File: src/rtl/cpu_pkg.sv
// Shared execute-stage definitions for the ALU and its divide/remainder companion.
// Holds the RV32M divide op encoding, the divider FSM state encoding and the
// default operand width.
package cpu_pkg;

  localparam int XLEN_DEFAULT = 32;

  // Encoding of the 2-bit op field presented to the divider.
  typedef enum logic [1:0] {
    DIV_OP_DIV  = 2'd0,
    DIV_OP_DIVU = 2'd1,
    DIV_OP_REM  = 2'd2,
    DIV_OP_REMU = 2'd3
  } div_op_e;

  typedef enum logic [1:0] {
    ST_IDLE   = 2'd0,
    ST_DIVIDE = 2'd1,
    ST_FINISH = 2'd2
  } div_state_e;

endpackage

File: src/rtl/div_step.sv
// One radix-2 restoring division step (combinational).
// Ports:
//   i_rem     - partial remainder before this step (always < i_divisor)
//   i_bit     - next dividend bit shifted into the remainder
//   i_divisor - divisor magnitude
//   o_rem     - partial remainder after the trial subtract
//   o_qbit    - quotient bit produced by this step
module div_step #(
  parameter int XLEN = 32
) (
  input  logic [XLEN-1:0] i_rem,
  input  logic            i_bit,
  input  logic [XLEN-1:0] i_divisor,
  output logic [XLEN-1:0] o_rem,
  output logic            o_qbit
);

  logic [XLEN:0] w_shifted;
  logic [XLEN:0] w_trial;

  // The shifted remainder keeps its top bit: with an unsigned divisor above
  // 2^(XLEN-1) the remainder can legitimately use all XLEN bits before the shift.
  assign w_shifted = {i_rem, i_bit};
  assign w_trial   = w_shifted - {1'b0, i_divisor};

  // Both operands of the trial subtract are below 2^XLEN unless the shifted
  // value has its top bit set, so the sign of the (XLEN+1)-bit difference is
  // the borrow; a set top bit on the shifted value always means "fits".
  assign o_qbit = w_shifted[XLEN] | ~w_trial[XLEN];
  assign o_rem  = o_qbit ? w_trial[XLEN-1:0] : w_shifted[XLEN-1:0];

endmodule

File: src/rtl/alu_divider.sv
// Sequential RV32M divide/remainder unit (DIV, DIVU, REM, REMU).
// Radix-2 restoring division, one quotient bit per cycle; a normal request
// completes XLEN+1 cycles after acceptance, divide-by-zero and signed overflow
// complete after one cycle.
// Ports:
//   clk      - system clock, rising edge
//   reset_n  - asynchronous active-low reset, aborts any operation in flight
//   start    - request strobe, sampled only while busy is low
//   op       - DIV=0, DIVU=1, REM=2, REMU=3
//   dividend - rs1 operand
//   divisor  - rs2 operand
//   busy     - high from the acceptance edge until the edge that raises done
//   done     - one-cycle completion pulse
//   result   - quotient or remainder, held until the next completion
module alu_divider
  import cpu_pkg::*;
#(
  parameter int XLEN = XLEN_DEFAULT
) (
  input  logic            clk,
  input  logic            reset_n,
  input  logic            start,
  input  logic [1:0]      op,
  input  logic [XLEN-1:0] dividend,
  input  logic [XLEN-1:0] divisor,
  output logic            busy,
  output logic            done,
  output logic [XLEN-1:0] result
);

  localparam int              CW       = $clog2(XLEN);
  localparam logic [CW-1:0]   LAST_BIT = CW'(XLEN - 1);
  localparam logic [CW-1:0]   CNT_ONE  = CW'(1);
  localparam logic [XLEN-1:0] ONE      = XLEN'(1);
  localparam logic [XLEN-1:0] MIN_NEG  = {1'b1, {(XLEN-1){1'b0}}};

  div_state_e      r_state;
  div_state_e      w_next_state;
  div_op_e         w_op;

  logic [XLEN-1:0] r_work;     // dividend bits shifting out, quotient bits shifting in
  logic [XLEN-1:0] r_rem;      // partial remainder
  logic [XLEN-1:0] r_divisor;  // divisor magnitude
  logic [CW-1:0]   r_count;
  logic            r_is_rem;
  logic            r_neg_q;
  logic            r_neg_r;
  logic            r_done;
  logic [XLEN-1:0] r_result;

  logic            w_signed_op;
  logic            w_x_neg;
  logic            w_y_neg;
  logic [XLEN-1:0] w_x_abs;
  logic [XLEN-1:0] w_y_abs;
  logic            w_div0;
  logic            w_ovf;
  logic [XLEN-1:0] w_step_rem;
  logic            w_step_q;
  logic [XLEN-1:0] w_q_fix;
  logic [XLEN-1:0] w_r_fix;

  // ---------------------------------------------------------------------------
  // Operand preparation, evaluated at the acceptance edge
  // ---------------------------------------------------------------------------
  assign w_op        = div_op_e'(op);
  assign w_signed_op = (w_op == DIV_OP_DIV) || (w_op == DIV_OP_REM);
  assign w_x_neg     = w_signed_op & dividend[XLEN-1];
  assign w_y_neg     = w_signed_op & divisor[XLEN-1];
  assign w_x_abs     = w_x_neg ? (~dividend + ONE) : dividend;
  assign w_y_abs     = w_y_neg ? (~divisor + ONE) : divisor;
  assign w_div0      = (divisor == '0);
  assign w_ovf       = w_signed_op && (dividend == MIN_NEG) && (divisor == '1);

  div_step #(
    .XLEN(XLEN)
  ) u_div_step (
    .i_rem    (r_rem),
    .i_bit    (r_work[XLEN-1]),
    .i_divisor(r_divisor),
    .o_rem    (w_step_rem),
    .o_qbit   (w_step_q)
  );

  // Sign fixup; special cases load neutral sign flags so they pass through.
  assign w_q_fix = r_neg_q ? (~r_work + ONE) : r_work;
  assign w_r_fix = r_neg_r ? (~r_rem + ONE) : r_rem;

  // ---------------------------------------------------------------------------
  // Control FSM
  // ---------------------------------------------------------------------------
  // NOTE: sequential state uses non-blocking assignments so every register
  // samples pre-edge values, independent of statement order.
  always_ff @(posedge clk or negedge reset_n) begin
    if (!reset_n) begin
      r_state <= ST_IDLE;
    end else begin
      r_state <= w_next_state;
    end
  end

  always_comb begin
    // NOTE: the default assignment first guarantees no path leaves the
    // signal unassigned, so no latch is inferred.
    w_next_state = r_state;
    case (r_state)
      ST_IDLE:   if (start) w_next_state = (w_div0 || w_ovf) ? ST_FINISH : ST_DIVIDE;
      ST_DIVIDE: if (r_count == '0) w_next_state = ST_FINISH;
      ST_FINISH: w_next_state = ST_IDLE;
      default:   w_next_state = ST_IDLE;
    endcase
  end

  // ---------------------------------------------------------------------------
  // Datapath
  // ---------------------------------------------------------------------------
  // NOTE: every register, result included, is cleared on reset so an aborted
  // divide leaves nothing visible and no stale flags for the next request.
  always_ff @(posedge clk or negedge reset_n) begin
    if (!reset_n) begin
      r_work    <= '0;
      r_rem     <= '0;
      r_divisor <= '0;
      r_count   <= '0;
      r_is_rem  <= 1'b0;
      r_neg_q   <= 1'b0;
      r_neg_r   <= 1'b0;
      r_done    <= 1'b0;
      r_result  <= '0;
    end else begin
      r_done <= 1'b0;
      case (r_state)
        ST_IDLE: begin
          if (start) begin
            r_is_rem <= (w_op == DIV_OP_REM) || (w_op == DIV_OP_REMU);
            r_count  <= LAST_BIT;
            if (w_div0) begin
              // Quotient all ones, remainder is the raw dividend.
              r_work  <= '1;
              r_rem   <= dividend;
              r_neg_q <= 1'b0;
              r_neg_r <= 1'b0;
            end else if (w_ovf) begin
              // Quotient is the most negative value, remainder zero.
              r_work  <= dividend;
              r_rem   <= '0;
              r_neg_q <= 1'b0;
              r_neg_r <= 1'b0;
            end else begin
              r_work    <= w_x_abs;
              r_rem     <= '0;
              r_divisor <= w_y_abs;
              r_neg_q   <= w_x_neg ^ w_y_neg;
              r_neg_r   <= w_x_neg;
            end
          end
        end
        ST_DIVIDE: begin
          r_rem   <= w_step_rem;
          r_work  <= {r_work[XLEN-2:0], w_step_q};
          r_count <= r_count - CNT_ONE;
        end
        ST_FINISH: begin
          r_result <= r_is_rem ? w_r_fix : w_q_fix;
          r_done   <= 1'b1;
        end
        default: ;
      endcase
    end
  end

  assign busy   = (r_state != ST_IDLE);
  assign done   = r_done;
  assign result = r_result;

endmodule

File: config.mk
export PLATFORM = asap7
export DESIGN_NAME = alu_divider
export DESIGN_NICKNAME = d
export VERILOG_FILES = /design/src/rtl/cpu_pkg.sv /design/src/rtl/div_step.sv /design/src/rtl/alu_divider.sv
export SDC_FILE = /design/constraint.sdc
export NUM_CORES = 1
export LEC_CHECK = 0
export BUFFER_PORTS_ARGS = -buffer_cell BUFx2_ASAP7_75t_R
export CAP_MARGIN = 20
export CORE_MARGIN = 3
export CORE_UTILIZATION = 55
export CORNER = BC
export CTS_CLUSTER_DIAMETER = 5
export DETAILED_ROUTE_END_ITERATION = 8
export GPL_TIMING_DRIVEN = 1
export PLACE_DENSITY_LB_ADDON = 0.12
export RECOVER_POWER = 50
export SKIP_LAST_GASP = 1
export SLEW_MARGIN = 30
export SYNTH_ARGS = -nofsm -noshare
export SYNTH_HDL_FRONTEND = slang
export SYNTH_SLANG_ARGS = --single-unit
File: constraint.sdc
# times in ps, capacitances in fF
create_clock -name clk -period 470 [get_ports clk]
set_input_delay 117.5 -clock clk [delete_from_list [all_inputs] [get_ports clk]]
set_output_delay 117.5 -clock clk [all_outputs]
set_load 2 [all_outputs]
==> out/metrics.yaml, run 1 <==
status:
  status: "complete, no violations"
grt:
  grt_pass1_vias: 12300
  grt_pass1_wl_um: 6650
  grt_use_total_pct: 8.79
  grt_remaining_overflow: 0
  grt_max_degree: 58
worst_setup_path:
  crit_type: "primary input to flop"
  crit_chain: "BUFx2, OR4x2, OR4x2, OR5x2, OR3x2, OR5x1, NOR2x1, OR5x1, BUFx6f, OR2x2, OA21x2"
  crit_family: "simple AND/OR/NAND/NOR gates"
  rr_endpoint: "r_rem[22]"
  worstSetupStartpointType: "primary input"
  worst-path-buf-inv: 2
  path_max_fanout: 35
  cp-end-kind: "flop"
  r2r-start: "r_divisor[0]"
  cpPeakStageDelay_ps: 49
  arrival_ps: 455
  r2r_cells: 12
  r2r_slack_ps: 77
  crit_required_ps: 515
  slowest_stage: "OR5x2"
placement:
  port_buffers: 102
  place_hpwl_um: 3460
  place_congestion: 0.628
  pre_cts_ws_ps: 7.72
  placed_area_sq_um: 194
sta:
  finalSetupViolCount: 0
  period_share_pct: 87.2
  setup_tns_ps: 0
  hold_viol: 0
  fmaxAchievable_ghz: 2.44
  setup_ws_ps: 60.3
  slew-limit-headroom_pct: 33.8
  finClkSkew_ps: 3.89
  maxSlewViolCount: 0
  tightestPinTransition_ps: 212
  rsz0062_at_grt: "no"
  fin_crit_ps: 410
clock_tree:
  cts_tree: "done"
  insertion_delay_ps: 64
  cts_root_buf: "BUFx4"
  clk_transition_reported_paths_ps: 11
  numCtsBuffers: 17
  cts_resized: 0
  cts.htree.levels: 4
  post-cts-setup-buffers: 0
  cts_buffer_depth: 2
  cts.sink_count: 139
  cts_hold_buf: 0
power_and_ir_drop:
  power.total_w: 0.00461
  power.leakage_nw: 118
  vdd.ir_drop.worst_mv: 5.19
  power_density_mw_per_mm2: 23200
min_path:
  hp-class: "flop to flop"
  hold-path-endpoint: "result[7]"
  hold_depth: 1
  hold_start: "result[7]"
final_layout:
  drive_gt1_share_pct: 40.0
  antenna_cells: 0
  postLayoutCellArea_sq_um: 198
  synthToLayoutAreaGrowth_pct: 9.32
  nNetsFinal: 1643
  n_fill_cell: 1899
floorplanning:
  die_h_um: 24.2
  io_pins: 103
  rows: 66
  dieArea_sq_um: 584
  die_w_um: 24.2
  core_sq_um: 322
  initial_core_util_pct: 56.3
logic_synthesis:
  yosysSeqAreaShare_pct: 29.1
  syn_area_sq_um: 181
  synthTopCellsByArea: "DFFASRHQNx1 29%, XNOR2x2 12%, AO21x1 6.9%, OA21x2 6.5%, AND2x2 4.1%"
  yosys.area.top_type_share_pct: 29.1
  yosys.area.top_type: "DFFASRHQNx1"
  synth_warnings: 1
  synthDistinctLibCells: 48
  avgSynthCellArea_sq_um: 0.131
  synthCells: 1384
  synth-seq-cells: 139
detailed_routing:
  drc: 0
  viasPerCell: 7.96
  firstDrtPassIters: 4
  vias: 13700
  wl_per_cell_um: 2.53
  drt_iter0_drc: 341
  routed_wl_um: 4350
  antenna_left: 0
run:
  drv_cap: 0
==> registers in the layout, summed over array words and instances, names as in the netlist <==
signal,flops
r_neg_q,1
done,1
r_rem,32
r_neg_r,1
r_count,5
result,32
r_divisor,32
r_state,2
r_work,32
r_is_rem,1
==> cell usage after synthesis, drive strengths merged <==
| library cell | number |
|---|---|
| XNOR2 | 140 |
| FA | 1 |
| OR4 | 28 |
| AND3 | 71 |
| OA222 | 1 |
| OA21 | 115 |
| OA31 | 1 |
| OA211 | 36 |
| AND5 | 11 |
| NOR3 | 2 |
| OR5 | 6 |
| OAI21 | 44 |
| XOR2 | 35 |
| AO21 | 142 |
| AOI221 | 1 |
| TIEHI | 1 |
| AND4 | 27 |
| AO222 | 2 |
| OR3 | 50 |
| AOI21 | 40 |
| AND2 | 87 |
| DFFASRHQN | 139 |
| AOI22 | 11 |
| NOR2 | 21 |
| AO32 | 12 |
| INV | 101 |
| MAJ | 16 |
| NAND3 | 2 |
| AO22 | 25 |
| BUF | 90 |
| OA22 | 3 |
| AO221 | 15 |
| AOI211 | 2 |
| OAI22 | 2 |
| OR2 | 27 |
| NAND2 | 77 |
==> layout by cell type, fill, tap and decap left out, types with 35 or more instances in the layout <==
cell,instances
XNOR2x2,140
AO21x1,142
DFFASRHQNx1,139
NAND2x1,77
OAI21x1,44
BUFx2,109
INVx1,101
AND2x2,86
AND3x1,71
AOI21x1,40
OR3x1,45
OA211x2,36
TIEHIx1,139
XOR2x2,35
OA21x2,115
==> worst max path at each step <==
| stage | to | cells after the start | startpoint |
|---|---|---|---|
| after global routing | r_rem[8] | 12 | divisor[2] |
| after CTS | r_divisor[1] | 11 | divisor[2] |
| after global placement | r_rem[28] | 12 | divisor[2] |
| after detailed placement | r_divisor[5] | 11 | divisor[2] |
| final | r_divisor[1] | 11 | divisor[2] |
| after floorplan | r_rem[13] | 12 | divisor[3] |
==> logic make-up (layout without fill, tap and decap cells) <==
group / after synthesis / after routing / share of synthesized area [%]
xor+xnor: 175 / 175 / 15.5
flops: 139 / 139 / 29.1
other cells: 1 / 139 / 0.0241
compound gates: 452 / 452 / 26.9
buf+inv: 191 / 255 / 6.48
simple gates: 409 / 409 / 20.8
fa+ha+maj: 17 / 17 / 1.27
==> routing by layer <==
| layer | vias up | track usage (%) | part of all wire, % | routed length (um) |
|---|---|---|---|---|
| M1 | 5107 | - | - | - |
| M2 | 7575 | 20.5 | 37 | 1590 |
| M3 | 869 | 16.8 | 46 | 2020 |
| M4 | 111 | 2.79 | 13 | 551 |
| M5 | 8 | 2.79 | 4.3 | 187 |
| M6 | 0 | 0 | 0.046 | 2 |
| M7 | - | 0 | 0 | 0 |
==> report_power, final <==
part / leakage (nW) / switching, W / total [W] / internal (W)
clock network: 4.73 / 0.000187 / 0.000462 / 0.000275
logic: 96.8 / 0.00131 / 0.00300 / 0.00170
registers: 16.4 / 0.000368 / 0.00114 / 0.000775
==> area by class of cell <==
class | instances | area [sq um] | share of cell area [%]
Multi-Input combinational cell | 1053 | 117 | 58.9
Sequential cell | 139 | 52.7 | 26.6
Timing Repair Buffer | 122 | 9.16 | 4.62
Tie cell | 139 | 6.08 | 3.07
Clock buffer | 23 | 4.49 | 2.27
Inverter | 101 | 4.42 | 2.23
Tap cell | 132 | 3.85 | 1.94
Clock inverter | 9 | 0.700 | 0.353
==> stage by stage <==
stage	hold slack, ps	std cells	util, %
final	39.5	1718	61.5
after global routing	41.0	1718	61.5
after CTS	39.9	1718	61.7
after detailed placement	39.7	1686	60.1
after global placement	39.4	1684	59.9
after floorplan	38.0	1522	-
(Power assumes the default switching activity.)
==> run 2: changes to the inputs <==
- ABC_AREA: not set -> 1
==> run 2 against run 1 <==
- global-route usage grew 0.47 points
- count of clock-buffer cells in the layout increased by 6
- sequential share of layout area down 4.5 points
- clock skew increased by 0.12 ps
- critical path type is now flop to flop
- critical endpoint is now r_rem[27]
- largest cell class unchanged
==> out/metrics.yaml, run 2 <==
placement:
  port_buffers: 102  # unchanged
  pre_cts_ws_ps: 83.3  # +75.6 ps
  dp_cells: 2166  # +28%
  place_hpwl_um: 4370  # +26%
  place_congestion: 0.597  # -4.9%
sta:
  hold_viol: 0  # unchanged
  tightestPinTransition_ps: 187  # -24.9 ps
  slew-limit-headroom_pct: 41.6  # +7.8 points
  maxSlewViolCount: 0  # unchanged
  fin_crit_ps: 347  # -62.3 ps
  finClkSkew_ps: 4.01  # +0.121 ps
  fmaxAchievable_ghz: 2.88  # +18%
  setup_ws_ps: 123  # +62.3 ps
  finalSetupViolCount: 0  # unchanged
  rsz0062_at_grt: "no"
  setup_tns_ps: 0  # unchanged
  period_share_pct: 73.9  # -13 points
clock_tree:
  post-cts-setup-buffers: 0  # unchanged
  cts_hold_buf: 0  # unchanged
  cts_root_buf: "BUFx4"
  clk_transition_reported_paths_ps: 13  # +2 ps
  cts_buffer_depth: 2  # unchanged
  numCtsBuffers: 17  # unchanged
  insertion_delay_ps: 65  # about the same
  cts_tree: "done"
  cts.sink_count: 139  # unchanged
  cts.htree.levels: 4  # unchanged
  cts_resized: 0  # unchanged
floorplanning:
  rows: 73  # +11%
  die_h_um: 26.1  # +7.9%
  initial_core_util_pct: 56.1  # -0.13 points
  core_sq_um: 395  # +22%
  io_pins: 103  # unchanged
  dieArea_sq_um: 680  # +16%
  die_w_um: 26.1  # +7.9%
logic_synthesis:
  synth_comb_area_leader: "simple AND/OR/NAND/NOR gates"
  synth-xor-area-share_pct: 9.34  # -6.1 points
  yosysSeqAreaShare_pct: 23.8  # -5.3 points
  synthCells: 1852  # +34%
  async_flop_share_pct: 100  # unchanged
  avgSynthCellArea_sq_um: 0.120  # -8.7%
  synthAdderAreaFrac_pct: 0.0921  # -1.2 points
  yosys.area.top_type: "DFFASRHQNx1"
  ys.flop_type: "DFFASRHQNx1"
  synthTopCellsByArea: "DFFASRHQNx1 24%, AOI21x1 11%, NOR2x1 11%, OAI21x1 6.9%, NAND2x1 6.9%"
  syn_area_sq_um: 222  # +22%
  yosys.area.top_type_share_pct: 23.8  # -5.3 points
  synth.most_common_cell: "NOR2x1"
  synthSimpleGateAreaFrac_pct: 29.0  # +8.2 points
  synth_warnings: 1  # unchanged
  yosys-top-cells-count: "277 x NOR2x1, 228 x INVx1, 210 x AOI21x1, 175 x NAND2x1, 139 x DFFASRHQNx1"
  synthDistinctLibCells: 45  # -6.3%
  synth_compound_area_share_pct: 29.0  # +2.1 points
  synth-seq-cells: 139  # unchanged
detailed_routing:
  firstDrtPassIters: 4  # unchanged
  drc: 0  # unchanged
  drt_iter0_drc: 297  # -13%
  dr_wl_m3_um: 2540  # +26%
  routed_wl_um: 5260  # +21%
  wl_per_cell_um: 2.39  # -5.5%
  vias: 16200  # +19%
  wl_m2_um: 1960  # +23%
  dr_wl_m4_um: 584  # +6.0%
  antenna_left: 0  # unchanged
  viasPerCell: 7.38  # -7.3%
worst_setup_path:
  crit_end: "r_rem[27]"
  rr_endpoint: "r_rem[27]"
  r2r_slack_ps: 123  # +45 ps
  r2r-start: "r_divisor[0]"
  r2r_cells: 15  # +3
  arrival_ps: 396  # -59 ps
  crit_required_ps: 519  # +4 ps
  critPathLaunch: "r_divisor[0]"
  crit_type: "flop to flop"
  worstSetupStartpointType: "flop"
  path_max_fanout: 19  # -46%
  cp-end-kind: "flop"
power_and_ir_drop:
  vdd.ir_drop.worst_mv: 7.70  # +49%
  power.leakage_nw: 127  # +7.4%
  power.total_w: 0.00590  # +28%
  power_density_mw_per_mm2: 24800  # +6.6%
min_path:
  hp-class: "flop to flop"
grt:
  grt_max_degree: 52  # -10%
  grt_remaining_overflow: 0  # unchanged
  grt_use_total_pct: 9.26  # +0.47 points
  grt_pass1_wl_um: 7960  # +20%
  grt_pass1_vias: 14600  # +19%
run:
  drv_cap: 0  # unchanged
status:
  status: "complete, no violations"
final_layout:
  synthToLayoutAreaGrowth_pct: 7.51
  stdcell_count: 2198  # +28%
  antenna_cells: 0  # unchanged
  nNetsFinal: 2109  # +28%
  drive_gt1_share_pct: 21.8  # -18 points
  layout_common_cells: "277 x NOR2x1, 227 x INVx1, 210 x AOI21x1"
  layout_commonest_cell: "NOR2x1"
## run 2: final cells by class
class,instances,area (sq um)
Timing Repair Buffer,126,9.58
Tap cell,146,4.26
Fill cell,2282,157
Multi-Input combinational cell,1375,149
Clock inverter,3,0.219
Sequential cell,139,52.7
Inverter,241,10.8
Clock buffer,29,5.39
Tie cell,139,6.08
## run 2: cell families after synthesis
kind of cell             after synthesis
AND/OR/NAND/NOR                      664
XOR/XNOR                             129
other                                  1
AO/OA/AOI/OAI                        581
adder cells (fa/ha/maj)                1
flip-flops                           139
buffers and inverters                337
## run 2: worst max-delay path: stages, from the launching register on
cell	delay [ps]
DFFASRHQNx1	52
INVx1	16
NAND2x1	14
INVx1	11
FAx1	23
INVx1	21
NOR2x1	12
OAI21x1	12
OAI21x1	20
AOI21x1	17
OAI21x1	15
NOR2x2	30
BUFx3	40
AOI21x1	16
OAI21x1	12
AOI21x1	10
## run 2: per-stage QoR
stage	util [%]	hold WS, ps	cell area [sq um]
final	60.3	38.2	238
after global routing	60.3	40.0	238
after CTS	60.4	39.0	239
after detailed placement	59.0	38.7	233
after global placement	59.0	38.4	233
after floorplan	-	36.9	228
## run 2: where the power goes
part | switching, W | internal, W | leakage, nW | total (W)
Clock | 0.000181 | 0.000317 | 5.16 | 0.000498
Combinational | 0.00255 | 0.00175 | 105 | 0.00430
Sequential | 0.000336 | 0.000770 | 16.1 | 0.00111
Total | 0.00307 | 0.00283 | 127 | 0.00590
## run 2: worst min path at each step
stage,startpoint,endpoint,cells past startpoint
floorplan,result[0],result[0],1
finish,result[0],result[0],1
global route,result[0],result[0],1
global placement,result[0],result[0],1
CTS,result[0],result[0],1
detailed placement,result[0],result[0],1
## run 2: per-layer routing
layer	up-vias	GRT usage [%]	share of wire, %
M4	112	2.56	11
M6	2	0	0
M3	826	18.6	48
M5	6	2.58	3.4
M2	8995	21.2	37
M7	-	0	0
M1	6273	-	-
==> run 3: changes to the inputs <==
- clock period: 470 -> 330 ps (I/O delays scaled with it)
==> run 3 against run 2 <==
- critical path depth did not move
- global-route usage rose by 0.13 points
- sequential power rose by 41%
- non-clock buffer count rose by 26
- clock skew rose by 1.8 ps
- worst hold slack got worse by 8.1 ps
- register-to-register slack got worse by 97 ps
- worst setup slack got worse by 97 ps
- final cell count rose by 1.2%
==> out/metrics.yaml, run 3 (synthesis results as in run 2) <==
clock_tree:
  post-cts-setup-buffers: 0  # unchanged
  cts_resized: 0  # unchanged
  cts.sink_count: 139  # unchanged
  clk_transition_reported_paths_ps: 12  # -2 ps
  cts_hold_buf: 0  # unchanged
  insertion_delay_ps: 68  # +3 ps
  cts_tree: "done"
  cts.htree.levels: 4  # unchanged
  numCtsBuffers: 17  # unchanged
  cts_root_buf: "BUFx4"
  cts_buffer_depth: 2  # unchanged
worst_setup_path:
  r2r-start: "r_divisor[0]"
  path_max_fanout: 13  # -6
  crit_required_ps: 380  # -139 ps
  cp-end-kind: "flop"
  critPathLaunch: "r_divisor[0]"
  worstSetupStartpointType: "flop"
  crit_type: "flop to flop"
  arrival_ps: 355  # -42 ps
floorplanning:
  dieArea_sq_um: 680  # unchanged
  die_h_um: 26.1  # unchanged
  die_w_um: 26.1  # unchanged
  core_sq_um: 395  # unchanged
  initial_core_util_pct: 56.1  # unchanged
  rows: 73  # unchanged
  io_pins: 103  # unchanged
sta:
  maxSlewViolCount: 0  # unchanged
  slew-limit-headroom_pct: 42.4  # +0.81 points
  fin_crit_ps: 304  # -43.1 ps
  finalSetupViolCount: 0  # unchanged
  rsz0062_at_grt: "no"
  period_share_pct: 92.2  # +18 points
  tightestPinTransition_ps: 184  # -2.58 ps
  setup_tns_ps: 0  # unchanged
  hold_viol: 0  # unchanged
  fmaxAchievable_ghz: 3.29  # +14%
  finClkSkew_ps: 5.83  # +1.82 ps
final_layout:
  layout_common_cells: "277 x NOR2x1, 227 x INVx1, 210 x AOI21x1"
  synthToLayoutAreaGrowth_pct: 8.69
  layout_commonest_cell: "NOR2x1"
  antenna_cells: 0  # unchanged
  nNetsFinal: 2135  # +1.2%
  utilization_pct: 61.0  # +0.66 points
  drive_gt1_share_pct: 22.8  # +0.98 points
  n_fill_cell: 2250  # -1.4%
placement:
  place_hpwl_um: 4470  # +2.2%
  port_buffers: 102  # unchanged
  place_congestion: 0.595  # -0.35%
detailed_routing:
  wl_per_cell_um: 2.39  # -0.34%
  vias: 16300  # +0.65%
  routed_wl_um: 5310  # +0.84%
  antenna_left: 0  # unchanged
  wl_m2_um: 1950  # about the same
  firstDrtPassIters: 4  # unchanged
  viasPerCell: 7.34  # -0.53%
  dr_wl_m3_um: 2580  # +1.3%
  drc: 0  # unchanged
  drt_iter0_drc: 281  # -5.4%
  dr_wl_m4_um: 574  # -1.7%
min_path:
  hold_start: "op[1]"
  hp-class: "primary input to flop"
grt:
  grt_remaining_overflow: 0  # unchanged
  grt_pass1_wl_um: 8060  # +1.3%
  grt_pass1_vias: 14800  # +1.4%
  grt_max_degree: 47  # -9.6%
  grt_use_total_pct: 9.39  # +0.13 points
status:
  status: "complete, no violations"
power_and_ir_drop:
  vdd.ir_drop.worst_mv: 11.7  # +52%
  power.leakage_nw: 129  # +2.0%
  power_density_mw_per_mm2: 35100  # +42%
run:
  drv_cap: 0  # unchanged
## run 3: area by class of cell
cell class              instances  area (sq um)  share of cell area, %
multi-input cells            1375           149                   62.0
flip-flops and latches        139          52.7                   21.9
repair buffers                152          12.2                   5.08
inverters                     241          10.8                   4.47
tie cells                     139          6.08                   2.52
clock buffers                  25          4.94                   2.05
well taps                     146          4.26                   1.77
clock inverters                 7         0.598                  0.248
## run 3: final timing paths
check / end / slack [ps] / cells past startpoint
max: r_rem[31] / 26 / 15
min reg2reg: result[0] / 39 / 1
min in group asynchronous: r_work[1] / 43 / 1
max in group asynchronous: r_neg_r / 165 / 2
min: r_is_rem / 30 / 2
max reg2reg: r_rem[31] / 26 / 15
## run 3: worst max-delay path: stages, from the launching register on
cell and delay [ps]:
DFFASRHQNx1 44, INVx1 14, NAND2x1 14, INVx1 11, FAx1 22, INVx1 22
NOR2x1 13, OAI21x1 12, OAI21x1 19, AOI21x1 17, OAI21x1 16, NOR2x2 12
BUFx3 28, AOI21x1 15, OAI21x1 14, AOI21x1 10
## run 3: through the flow
stage	hold slack [ps]	instances	worst slack (ps)	area, sq um	total power (W)
detailed placement	38.7	2192	15.2	236	0.00775
global route	26.3	2224	13.1	241	0.00878
global placement	38.0	2192	17.8	236	0.00769
CTS	25.4	2224	25.7	241	0.00846
floorplan	36.9	1990	48.5	228	0.00714
finish	30.1	2224	25.8	241	0.00846
## run 3: power by group
group / internal (W) / switching (W) / leakage (nW) / total (W)
combinational: 0.00253 / 0.00366 / 108 / 0.00619
clock: 0.000429 / 0.000272 / 5.09 / 0.000701
sequential: 0.00110 / 0.000477 / 16.1 / 0.00157
total: 0.00405 / 0.00441 / 129 / 0.00846
## run 3: routing by layer
layer	GRT usage, %	share of wire [%]
M4	2.85	11
M5	2.81	3.6
M3	18.9	49
M7	0	0.057
M6	0	0.057
M2	21.1	37
